### src/rtl/vctr_strm_sched.sv
// Round-robin job scheduler that shares one vector stream datapath between NUM_REQ
// requesters: programs the length, pulses start, tracks beats, and aborts stalled jobs.
module vctr_strm_sched #(
  parameter int NUM_REQ      = 2,
  parameter int LENGTH_BITS  = 10,
  parameter int TIMEOUT_BITS = 12
) (
  input  logic                           clk,
  input  logic                           rst,
  input  logic [NUM_REQ-1:0]             req,
  input  logic [NUM_REQ*LENGTH_BITS-1:0] req_len,
  output logic [NUM_REQ-1:0]             grant,
  output logic [NUM_REQ-1:0]             job_done,
  output logic [NUM_REQ-1:0]             job_err,
  output logic                           busy,
  output logic [LENGTH_BITS-1:0]         dp_vector_length,
  output logic                           dp_start,
  output logic                           dp_soft_rst,
  input  logic                           dp_done,
  input  logic                           dp_idle,
  input  logic                           dp_out_beat
);

  localparam int IDX_W = (NUM_REQ > 1) ? $clog2(NUM_REQ) : 1;

  localparam logic [2:0] S_IDLE     = 3'd0;
  localparam logic [2:0] S_LOAD     = 3'd1;
  localparam logic [2:0] S_WAIT     = 3'd2;
  localparam logic [2:0] S_RUN      = 3'd3;
  localparam logic [2:0] S_COMPLETE = 3'd4;
  localparam logic [2:0] S_ABORT    = 3'd5;

  // Last watchdog value before expiry: the abort fires after 2**TIMEOUT_BITS-1 stalled cycles.
  localparam logic [TIMEOUT_BITS-1:0] WD_LAST = {{(TIMEOUT_BITS-1){1'b1}}, 1'b0};

  logic [2:0]              r_state;
  logic [IDX_W-1:0]        r_rr_ptr;
  logic [IDX_W-1:0]        r_owner;
  logic [NUM_REQ-1:0]      r_grant;
  logic [NUM_REQ-1:0]      r_done;
  logic [NUM_REQ-1:0]      r_err;
  logic                    r_busy;
  logic [LENGTH_BITS-1:0]  r_len;
  logic                    r_start;
  logic                    r_soft_rst;
  logic [LENGTH_BITS-1:0]  r_beat_cnt;
  logic [TIMEOUT_BITS-1:0] r_wdog;

  logic                    w_any;
  logic [IDX_W-1:0]        w_pick;
  logic [LENGTH_BITS-1:0]  w_pick_len;
  logic [IDX_W-1:0]        w_rr_next;
  logic                    w_expire;

  // NOTE: every variable assigned in always_comb gets a default first so no latch is inferred.
  always_comb begin
    w_any  = 1'b0;
    w_pick = '0;
    for (int k = 0; k < NUM_REQ; k++) begin
      if (!w_any && req[(int'(r_rr_ptr) + k) % NUM_REQ]) begin
        w_any  = 1'b1;
        w_pick = IDX_W'((int'(r_rr_ptr) + k) % NUM_REQ);
      end
    end
  end

  assign w_pick_len = req_len[w_pick*LENGTH_BITS +: LENGTH_BITS];
  assign w_rr_next  = (r_owner == IDX_W'(NUM_REQ-1)) ? '0 : r_owner + IDX_W'(1);
  assign w_expire   = (r_wdog == WD_LAST) &&
                      ((r_state == S_WAIT) || ((r_state == S_RUN) && !dp_out_beat));

  // NOTE: sequential state uses non-blocking assignments so every register samples pre-edge values.
  always_ff @(posedge clk or posedge rst) begin
    if (rst) begin
      r_state    <= S_IDLE;
      r_rr_ptr   <= '0;
      r_owner    <= '0;
      r_grant    <= '0;
      r_done     <= '0;
      r_err      <= '0;
      r_busy     <= 1'b0;
      r_len      <= '0;
      r_start    <= 1'b0;
      r_soft_rst <= 1'b0;
      r_beat_cnt <= '0;
      r_wdog     <= '0;
    end else begin
      r_start    <= 1'b0;
      r_soft_rst <= 1'b0;
      r_done     <= '0;
      r_err      <= '0;
      case (r_state)
        S_IDLE: begin
          if (w_any) begin
            r_state    <= S_LOAD;
            r_owner    <= w_pick;
            r_grant    <= NUM_REQ'(1) << w_pick;
            r_len      <= w_pick_len;
            r_start    <= (w_pick_len != '0);
            r_busy     <= 1'b1;
            r_beat_cnt <= '0;
            r_wdog     <= '0;
          end
        end
        S_LOAD: begin
          if (r_len == '0) begin
            r_state <= S_COMPLETE;
            r_done  <= r_grant;
          end else begin
            r_state <= S_WAIT;
          end
        end
        S_WAIT: begin
          if (w_expire) begin
            r_state    <= S_ABORT;
            r_err      <= r_grant;
            r_soft_rst <= 1'b1;
          end else begin
            r_wdog <= r_wdog + TIMEOUT_BITS'(1);
            if (!dp_idle) r_state <= S_RUN;
          end
        end
        S_RUN: begin
          if (dp_done && (r_beat_cnt == r_len)) begin
            r_state <= S_COMPLETE;
            r_done  <= r_grant;
          end else if (w_expire) begin
            r_state    <= S_ABORT;
            r_err      <= r_grant;
            r_soft_rst <= 1'b1;
          end else if (dp_out_beat) begin
            r_wdog <= '0;
            if (r_beat_cnt != r_len) r_beat_cnt <= r_beat_cnt + LENGTH_BITS'(1);
          end else begin
            r_wdog <= r_wdog + TIMEOUT_BITS'(1);
          end
        end
        S_COMPLETE, S_ABORT: begin
          // A zero-length job never touched the datapath, so there is no idle to wait for.
          if ((r_state == S_ABORT) || (r_len == '0) || dp_idle) begin
            r_state    <= S_IDLE;
            r_rr_ptr   <= w_rr_next;
            r_grant    <= '0;
            r_busy     <= 1'b0;
            r_beat_cnt <= '0;
          end
        end
        default: r_state <= S_IDLE;
      endcase
    end
  end

  assign grant            = r_grant;
  assign job_done         = r_done;
  assign job_err          = r_err;
  assign busy             = r_busy;
  assign dp_vector_length = r_len;
  assign dp_start         = r_start;
  assign dp_soft_rst      = r_soft_rst;

endmodule

### config.mk
export PLATFORM = ihp-sg13g2
export DESIGN_NAME = vctr_strm_sched
export DESIGN_NICKNAME = d
export VERILOG_FILES = /design/src/rtl/vctr_strm_sched.sv
export SDC_FILE = /design/constraint.sdc
export NUM_CORES = 1
export LEC_CHECK = 0
export BUFFER_PORTS_ARGS = -buffer_cell sg13g2_buf_2
export CORE_AREA = 30 30 120 132
export DETAILED_ROUTE_END_ITERATION = 10
export DIE_AREA = 0 0 150 162
export GPL_ROUTABILITY_DRIVEN = 0
export GPL_TIMING_DRIVEN = 1
export PLACE_DENSITY = 0.88
export SYNTH_ARGS = -nofsm -noshare
export SYNTH_HDL_FRONTEND = slang
export SYNTH_SLANG_ARGS = --single-unit
### constraint.sdc
create_clock -name clk -period 1.7 [get_ports clk]
set_clock_uncertainty 0.2 [all_clocks]
set_input_delay 0.255 -clock clk [delete_from_list [all_inputs] [get_ports clk]]
set_output_delay 0.255 -clock clk [all_outputs]
set_load 0.05 [all_outputs]
# [After elaboration in Yosys (flattened, before gate mapping)]
# Index checks and enable logic that the tools add are counted.
[totals] register_bits=46
[classes] n_eq_ne=17 add_sub_neg=4 order_cmp=2 n_reduce_logical=22 mul=1 bitwise=1 muxes=48 n_shift=2
[op_table] operator="10-bit 2-to-1 mux" n=6
[op_table] operator="12-bit 2-to-1 mux" n=5
[op_table] operator="12-bit case mux with 3 select lines" n=1
[op_table] operator="10-bit case mux with 3 select lines" n=1
[op_table] operator="3-bit 2-to-1 mux" n=7
[op_table] operator="20-bit by 6-bit indexed part select with 10-bit output" n=1
[op_table] operator="1-bit 2-to-1 mux" n=16
[op_table] operator="3-bit case mux with 5 select lines" n=1
[op_table] operator="12-bit by 1-bit adder with 12-bit output, second input constant" n=1
[op_table] operator="12-bit == test, second input constant" n=1
[op_table] operator="2-bit 2-to-1 mux" n=6
[op_table] operator="2-bit != test, second input constant" n=6
[op_table] operator="2-bit case mux with 2 select lines" n=3
[op_table] operator="10-bit by 1-bit adder with 10-bit output, second input constant" n=1
[op_table] operator="10-bit == test" n=1
[op_table] operator="10-bit logical NOT" n=1
[op_table] operator="10-bit != test" n=1
[op_table] operator="10-bit nonzero test" n=1
[op_table] operator="7-bit AND reduction" n=1
[op_table] operator="3-bit by 2-bit == test with 1-bit output, second input constant" n=2
[op_table] operator="3-bit == test, second input constant" n=2
[op_table] operator="3-bit nonzero test" n=2
[op_table] operator="5-bit AND reduction" n=1
[op_table] operator="1-bit logical AND" n=4
[op_table] operator="other kinds (19)" n=25

# [Depth between registers and ports, before layout]
# Gate-level depths: netlist of the first run.
[logic_depth] ltp_word=12 depth_mapped=9

# [Least setup slack after synthesis of the first run]
# No wires, ideal clock.
[synth_path] path_kind="reg2reg" startpoint="reg r_len[1], in the netlist dp_vector_length[1]" endpoint="reg r_beat_cnt[3]" slack_ns=0.192 path_stages_with_launch=8 required_time_ns=1.383 setup_ns=0.117 arrival_time_ns=1.191 cell_sequence="dfrbpq_1 -> nor4_2 -> nand2_1 -> a221oi_1 -> nand3_1 -> buf_4 -> nor4_2 -> a21o_1"
[synth_between] elab_chain_len=5 elab_cells_between_ends=10 classes_between="5 x eq/ne; 5 x reduce/logical"
[synth_rtl] element="from (decl)" line="43" text="logic [LENGTH_BITS-1:0] r_len;"
[synth_rtl] element="from (signal assigned)" line="98" text="r_len <= w_pick_len;"
[synth_rtl] element="10-bit logical NOT" line="140" text="if ((r_state == S_ABORT) || (r_len == '0) || dp_idle) begin"
[synth_rtl] element="1-bit logical OR (2 in a row)" line="140"
[synth_rtl] element="2-bit != test (no source line)"
[synth_rtl] element="7-bit AND reduction (no source line) (*)"
[synth_rtl] element="to (signal assigned)" line="133" text="if (r_beat_cnt != r_len) r_beat_cnt <= r_beat_cnt + LENGTH_BITS'(1);"
[synth_rtl] element="to (decl)" line="46" text="logic [LENGTH_BITS-1:0] r_beat_cnt;"
# Mark *: on every way between the ends. The rest lies on a longest branch, timed or not.
# A chain may end at the register's enable or synchronous reset.

# [Worst setup path after layout of the first run]
[layout_path] startpoint="reg r_beat_cnt[0]" endpoint="reg r_beat_cnt[9]"
[layout_between] elab_chain_len=6 elab_cells_between_ends=12 classes_between="1 x add/sub; 4 x eq/ne; 5 x mux; 2 x reduce/logical"
[layout_rtl] element="10-bit by 1-bit adder with 10-bit output" line="133"
[layout_rtl] element="10-bit 2-to-1 mux" line="133"
[layout_rtl] element="10-bit 2-to-1 mux" line="131" text="end else if (dp_out_beat) begin"
[layout_rtl] element="10-bit 2-to-1 mux" line="127" text="end else if (w_expire) begin"
[layout_rtl] element="10-bit 2-to-1 mux" line="124" text="if (dp_done && (r_beat_cnt == r_len)) begin"
[layout_rtl] element="10-bit case mux with 3 select lines" line="92" text="case (r_state)"
# Several ways; a longest one is shown, not always the timed one. The select of a mux whose other input is x is not followed.

==> results.cfg, run 1 <==
[setup_path]
cpPeakStageDelay_ps = 230
path_class = reg2reg
cpMostUsedCell = o21ai_1
crit_path_cell_trace = buf_1, and4_2, and3_1, nand4_1, and2_1, o21ai_1, o21ai_1
cp.required_ps = 1620
crit_path_end_kind = flop
crit_fanout = 8
cp_data_arrival_time_ps = 1500
cp-start-kind = flop
slowest_stage = and4_2

[layout]
diodes = 0
nets = 379
fin_util_pct = 61.1
fin_cells = 352
final_layout_size_suffix_gt1_share_pct = 19.9
syn_to_final_growth_pct = 13.6
stdcell_area_um2 = 5390

[grt]
grt_max_degree = 9
antenna_found_initial = 0
grt_usage_pct = 5.29
grt_pass1_vias = 2208
grt_pass1_wl_um = 14200
grt-ovfl-total = 0

[timing]
hold_viol_final = 0
setup_viol = 0
fanout_violations = 0
fmax_ghz = 0.634
holdWs_ps = 44.9
fin_crit_sh_pct = 92.8
slew_violations = 0
tightest_slew_ps = 389
slew_headroom_pct = 84.5
min_period_ps = 1580
setup_ws_ps = 122

[placed_design]
portBuffers = 45
dpl_cell_area_um2 = 5210
dp_hpwl_um = 7580
dp_cells = 338
post-place-ws_ps = 44.9

[logic_synthesis]
netlist_instances = 281
syn-cell-area_um2 = 4750
ys_types = 31
syn_area_per_cell_um2 = 16.9
ys_ff_latch = 46
ys_warn_count = 1
synth_nets = 308
ys_seq_area_share_pct = 47.5

[floorplanning]
initial_utilization_pct = 53.8
ios = 46
rows = 26
core_area_um2 = 8820
die_x_um = 150
die_y_um = 162
n_tap_cell = 0
dieArea_um2 = 24300

[power]
swShare_pct = 33.7
clkPwrFrac_pct = 11.1
p_seq_share_pct = 52.8
power.leakage_nw = 246
switchingPower_mw = 1.30
p_int_mw = 2.55
ir_worst_vdd_mv = 12.6
p_comb_share_pct = 36.2
power_density_nw_per_um2 = 714

[clocking]
clk_latency_ps = 240
hold_buffers = 0
htreeDepth = 3
cts.clk_slew.worst_paths_ps = 50
clock_path_buffers = 2
cts_tree = done
cts_root_buf = buf_4
cts_buffers = 9
cts_sinks = 46

[job]
maxCapViolCount = 0

[detailed_routing]
vias_per_cell = 6.51
drt-pass1-iter-count = 4
wl_um = 9370
ant_nets = 0
wl_metal4_um = 524
vias = 2291
avgRoutedWirePerCell_um = 26.6
drc = 0
drt_first_iter_violations = 123
wl_metal2_um = 4880
wl_metal3_um = 3950

[status]
status = completed

[min_path]
worstHoldPathType = in2reg
==> final timing paths <==
path / to / startpoint / depth (start not counted) / slack, ps
setup reg to reg: r_beat_cnt[9] / r_beat_cnt[0] / 7 / 120
hold reg to reg: r_rr_ptr / r_owner / 1 / 100
min in group asynchronous: dp_vector_length[7] / rst / 2 / 180
hold / removal: r_beat_cnt[8] / dp_out_beat / 3 / 40
setup / recovery: r_beat_cnt[9] / r_beat_cnt[0] / 7 / 120
max in group asynchronous: job_err[0] / rst / 4 / 840
==> state kept, by name, indices dropped and copies added (netlist names) <==
signal            flops
busy                  1
dp_soft_rst           1
dp_start              1
dp_vector_length     10
grant                 2
job_done              2
job_err               2
r_beat_cnt           10
r_owner               1
r_rr_ptr              1
r_state               3
r_wdog               12
==> per-layer routing <==
| layer | up-vias | global-route usage (%) | share of wire (%) |
|---|---|---|---|
| Metal3 | 75 | 7.83 | 42 |
| Metal4 | 2 | 0 | 5.6 |
| Metal5 | - | 0 | 0.19 |
| Metal2 | 1032 | 14.0 | 52 |
| Metal1 | 1182 | - | - |
==> cell type report <==
| class | instances | area (µm²) |
|---|---|---|
| Timing Repair Buffer | 74 | 660 |
| Fill cell | 438 | 3430 |
| Clock buffer | 9 | 131 |
| Multi-Input combinational cell | 213 | 2290 |
| Inverter | 8 | 43.5 |
| Clock inverter | 2 | 10.9 |
| Sequential cell | 46 | 2250 |
==> critical path, delay by kind of cell, from the launching register on <==
family / cells / cell delay (ps)
AO/OA/AOI/OAI: 2 / 160
buffers and inverters: 1 / 150
flip-flops: 1 / 200
AND/OR/NAND/NOR: 4 / 750
==> power by group through the flow <==
| stage | sequential [mW] | combinational, mW | clock [mW] |
|---|---|---|---|
| 3_3_place_gp | 2.02 | 1.34 | 0 |
| 3_5_place_dp | 2.04 | 1.37 | 0 |
| 6_report | 2.03 | 1.39 | 0.425 |
| 4_1_cts | 2.02 | 1.38 | 0.435 |
| 5_1_grt | 2.06 | 1.51 | 0.473 |
| 2_1_floorplan | 2.23 | 0.838 | 0 |
==> repair_timing <==
item	4_1_cts	5_1_grt
setup buffers	0	3
setup endpoints to repair	0	13
gates resized for setup	0	3
==> metrics by stage <==
stage               power, mW  TNS [ps]
finish                   3.85         0
global route             4.04     -9.85
CTS                      3.84         0
detailed placement       3.41         0
global placement         3.36         0
floorplan                3.07         0
==> layout by cell type (no fill, tap or decap), drive strengths merged <==
cell type	count
dfrbpq	46
nor3	3
nand3	14
mux2	21
and2	10
or4	1
xor2	10
a21o	6
and3	2
a21oi	9
or2	5
nor2b	2
a22oi	1
nor4	12
nand3b	6
a221oi	1
and4	2
nand2b	14
nand2	11
buf	83
inv	10
nand4	9
o21ai	49
nor2	25
==> synthesized netlist by cell type (all sizes together) <==
cell type | instances | area share (%)
xor2 | 10 | 3.1
a22oi | 1 | 0.23
nor4 | 12 | 3.7
a221oi | 1 | 0.31
or2 | 5 | 0.99
and4 | 2 | 0.65
nor2b | 2 | 0.38
mux2 | 21 | 8.0
nand3 | 14 | 2.7
buf | 14 | 3.7
nand2b | 14 | 2.7
a21o | 6 | 1.6
nand2 | 11 | 1.7
a21oi | 9 | 1.7
dfrbpq | 46 | 47
nand4 | 9 | 2.1
o21ai | 49 | 9.4
and3 | 2 | 0.53
nor2 | 25 | 3.9
nand3b | 6 | 1.6
inv | 8 | 0.92
nor3 | 3 | 0.57
and2 | 10 | 1.9
or4 | 1 | 0.31
==> cells by family after synthesis <==
logic type,share of synthesized area [%]
and+or+nand+nor,23.6
AOI/OAI and AO/OA,13.2
DFF,47.5
buffers and inverters,4.62
muxes,8.02
xor gates and xnor gates,3.06
(Power assumes the default switching activity.)
==> run 2, diff against run 1 <==
==> config.mk (replaced) <==
export PLATFORM = ihp-sg13g2
export DESIGN_NAME = vctr_strm_sched
export DESIGN_NICKNAME = d
export VERILOG_FILES = /design/src/rtl/vctr_strm_sched.sv
export SDC_FILE = /design/constraint.sdc
export NUM_CORES = 1
export LEC_CHECK = 0
export ABC_AREA = 1
export BUFFER_PORTS_ARGS = -buffer_cell sg13g2_buf_2
export CORE_AREA = 18 18 110 122
export DETAILED_ROUTE_END_ITERATION = 10
export DIE_AREA = 0 0 128 140
export GPL_ROUTABILITY_DRIVEN = 0
export GPL_TIMING_DRIVEN = 1
export PLACE_DENSITY = 0.87
export SYNTH_ARGS = -nofsm -noshare
export SYNTH_HDL_FRONTEND = slang
export SYNTH_SLANG_ARGS = --single-unit
==> results.cfg, run 2 <==
[timing]
fin_crit_sh_pct = 92.9
holdWs_ps = 86.3
tightest_slew_ps = 285
setup_viol = 0
hold_viol_final = 0
min_period_ps = 1580
slew_violations = 0
slew_headroom_pct = 88.6
rsz0062_at_grt = false
fanout_violations = 0
finalSetupTns_ps = 0
fmax_ghz = 0.634

[power]
clkPwrFrac_pct = 11.3
ir_worst_vdd_mv = 7.96
power_density_nw_per_um2 = 677
p_comb_share_pct = 37.2
p_seq_share_pct = 51.6
swShare_pct = 35.0
power.leakage_nw = 256
power_mw = 3.82
switchingPower_mw = 1.34
p_int_mw = 2.48

[floorplanning]
core_area_um2 = 9360
dieArea_um2 = 17900
die_y_um = 140
initial_utilization_pct = 52.7
rows = 27
die_x_um = 128
ios = 46
n_tap_cell = 0

[logic_synthesis]
netlist_instances = 362
yosysMostFrequentCell = nand2_1
synth_common_cells = nand2_1, dfrbpq_1, nor2_1, nand3_1, inv_1
yosys.area.top_type = dfrbpq_1
synthFlopType = dfrbpq_1
ys_seq_area_share_pct = 45.7
syn_area_per_cell_um2 = 13.6
synth_top_area_share_pct = 45.7
synth_nets = 389
ys_top_cells_by_area = dfrbpq_1, nand2_1, nand3_1
ys_types = 22
syn-cell-area_um2 = 4940
ys_warn_count = 1
ys_ff_latch = 46

[grt]
grt_max_degree = 9
antenna_found_initial = 0
grt_pass1_vias = 2402
grt-ovfl-total = 0
grt_pass1_wl_um = 14600
grt_usage_pct = 7.28

[detailed_routing]
drt_first_iter_violations = 201
vias_per_cell = 5.85
wl_metal4_um = 441
avgRoutedWirePerCell_um = 21.0
wl_um = 9170
vias = 2557
drt-pass1-iter-count = 4
ant_nets = 0
wl_metal3_um = 3680
drc = 0
wl_metal2_um = 5050

[min_path]
min_from = dp_idle
worstHoldPathType = in2reg

[setup_path]
crit_path_start = r_wdog[1]
cp_data_arrival_time_ps = 1490
critical_path_buf_inv_count = 1
crit_fanout = 7
cp.required_ps = 1610
cpMostUsedCell = nand2_2
reg2reg_from = r_wdog[1]
critical-path-top-delay-family = simple AND/OR/NAND/NOR gates
slowest_stage = dfrbpq_1
cp-start-kind = flop
path_class = reg2reg
cpPeakStageDelay_ps = 260
crit_path_end_kind = flop
crit_path_cell_trace = nor2b_1, nand3_1, nor2b_1, nand2_2, nor2_1, nor2_2, nand2_2, buf_8, nand2_2, nand2_1

[layout]
syn_to_final_growth_pct = 14.1
final_common_cell = nand2_1
fillCellCount = 520
fin_cells = 437
nets = 464
final_layout_size_suffix_gt1_share_pct = 18.5
layout_common_cells = nand2_1, buf_2, dfrbpq_1, nor2_1, nand3_1
largest_reg_flops = 12
diodes = 0
regMostFlops = r_wdog

[clocking]
cts_root_buf = buf_4
clock_path_buffers = 2
hold_buffers = 0
htreeDepth = 3
cts.clk_slew.worst_paths_ps = 50
cts_buffers = 9
clk_latency_ps = 230
cts_sinks = 46
cts_tree = done

[job]
maxCapViolCount = 0

[status]
status = completed

[placed_design]
dp_cells = 424
portBuffers = 45
dp_hpwl_um = 7330
-- run 2: cell types whose count changed after synthesis, sizes merged, moves of 11 or more --
cell,delta
o21ai,-20
nor2,+22
nand2,+71
mux2,-21
inv,+26
nand3,+24
nor4,-12
xnor2,+11
-- run 2: power by group through the flow --
| stage | combinational (mW) | clock, mW | sequential, mW |
|---|---|---|---|
| 4_1_cts | 1.39 | 0.440 | 1.96 |
| 3_5_place_dp | 1.38 | 0 | 1.98 |
| 3_3_place_gp | 1.35 | 0 | 1.97 |
| 2_1_floorplan | 0.802 | 0 | 2.18 |
| 5_1_grt | 1.56 | 0.480 | 1.99 |
| 6_report | 1.42 | 0.429 | 1.97 |
-- run 2: through the flow --
step / util (%) / cell area [µm²] / setup slack (ps)
floorplan: - / 4940 / 209
global placement: 58.3 / 5460 / 164
detailed placement: 58.3 / 5460 / 130
CTS: 59.9 / 5600 / 102
global route: 60.2 / 5630 / 9.68
finish: 60.2 / 5630 / 122
-- run 2: cell families (layout without fill, tap and decap cells) --
family | count (synthesis) | count (layout) | share of synthesized area, %
AOI/OAI and AO/OA | 48 | 48 | 8.82
xor gates and xnor gates | 12 | 12 | 3.53
buffers and inverters | 43 | 118 | 5.92
DFF | 46 | 46 | 45.7
and+or+nand+nor | 213 | 213 | 36.1
-- run 2: final timing paths --
kind                                      end  slack [ps]  cells after the start
min in group asynchronous       r_beat_cnt[8]         160                      2
worst max register to register      r_wdog[1]         120                     10
worst max-delay path                r_wdog[1]         120                     10
max in group asynchronous           r_wdog[5]         770                      4
worst min-delay path               r_state[0]          90                      3
worst min register to register       r_rr_ptr         100                      1
-- run 2: routing by layer --
layer,track usage [%],part of all wire (%),vias to the layer above
Metal5,0,0,-
Metal4,0,4.8,0
Metal3,10.5,40,84
Metal2,19.6,55,1124
Metal1,-,-,1349
-- run 2: worst min-delay path, stage by stage --
cell     delay, ps
buf_2           60
a21oi_1         90
nor2b_1         70
-- run 2: timing repair --
action                                  4_1_cts  5_1_grt
endpoints found under the setup margin        0       14
resized for setup                             0        4
setup buffers                                 0        2
-- run 2: area by class of cell --
cell class              count  area (µm²)  area share (%)
clock inverters             2        10.9           0.193
inverters                  34         196            3.48
repair buffers             73         637            11.3
multi-input cells         273        2400            42.7
flip-flops and latches     46        2250            40.0
clock buffers               9         131            2.32
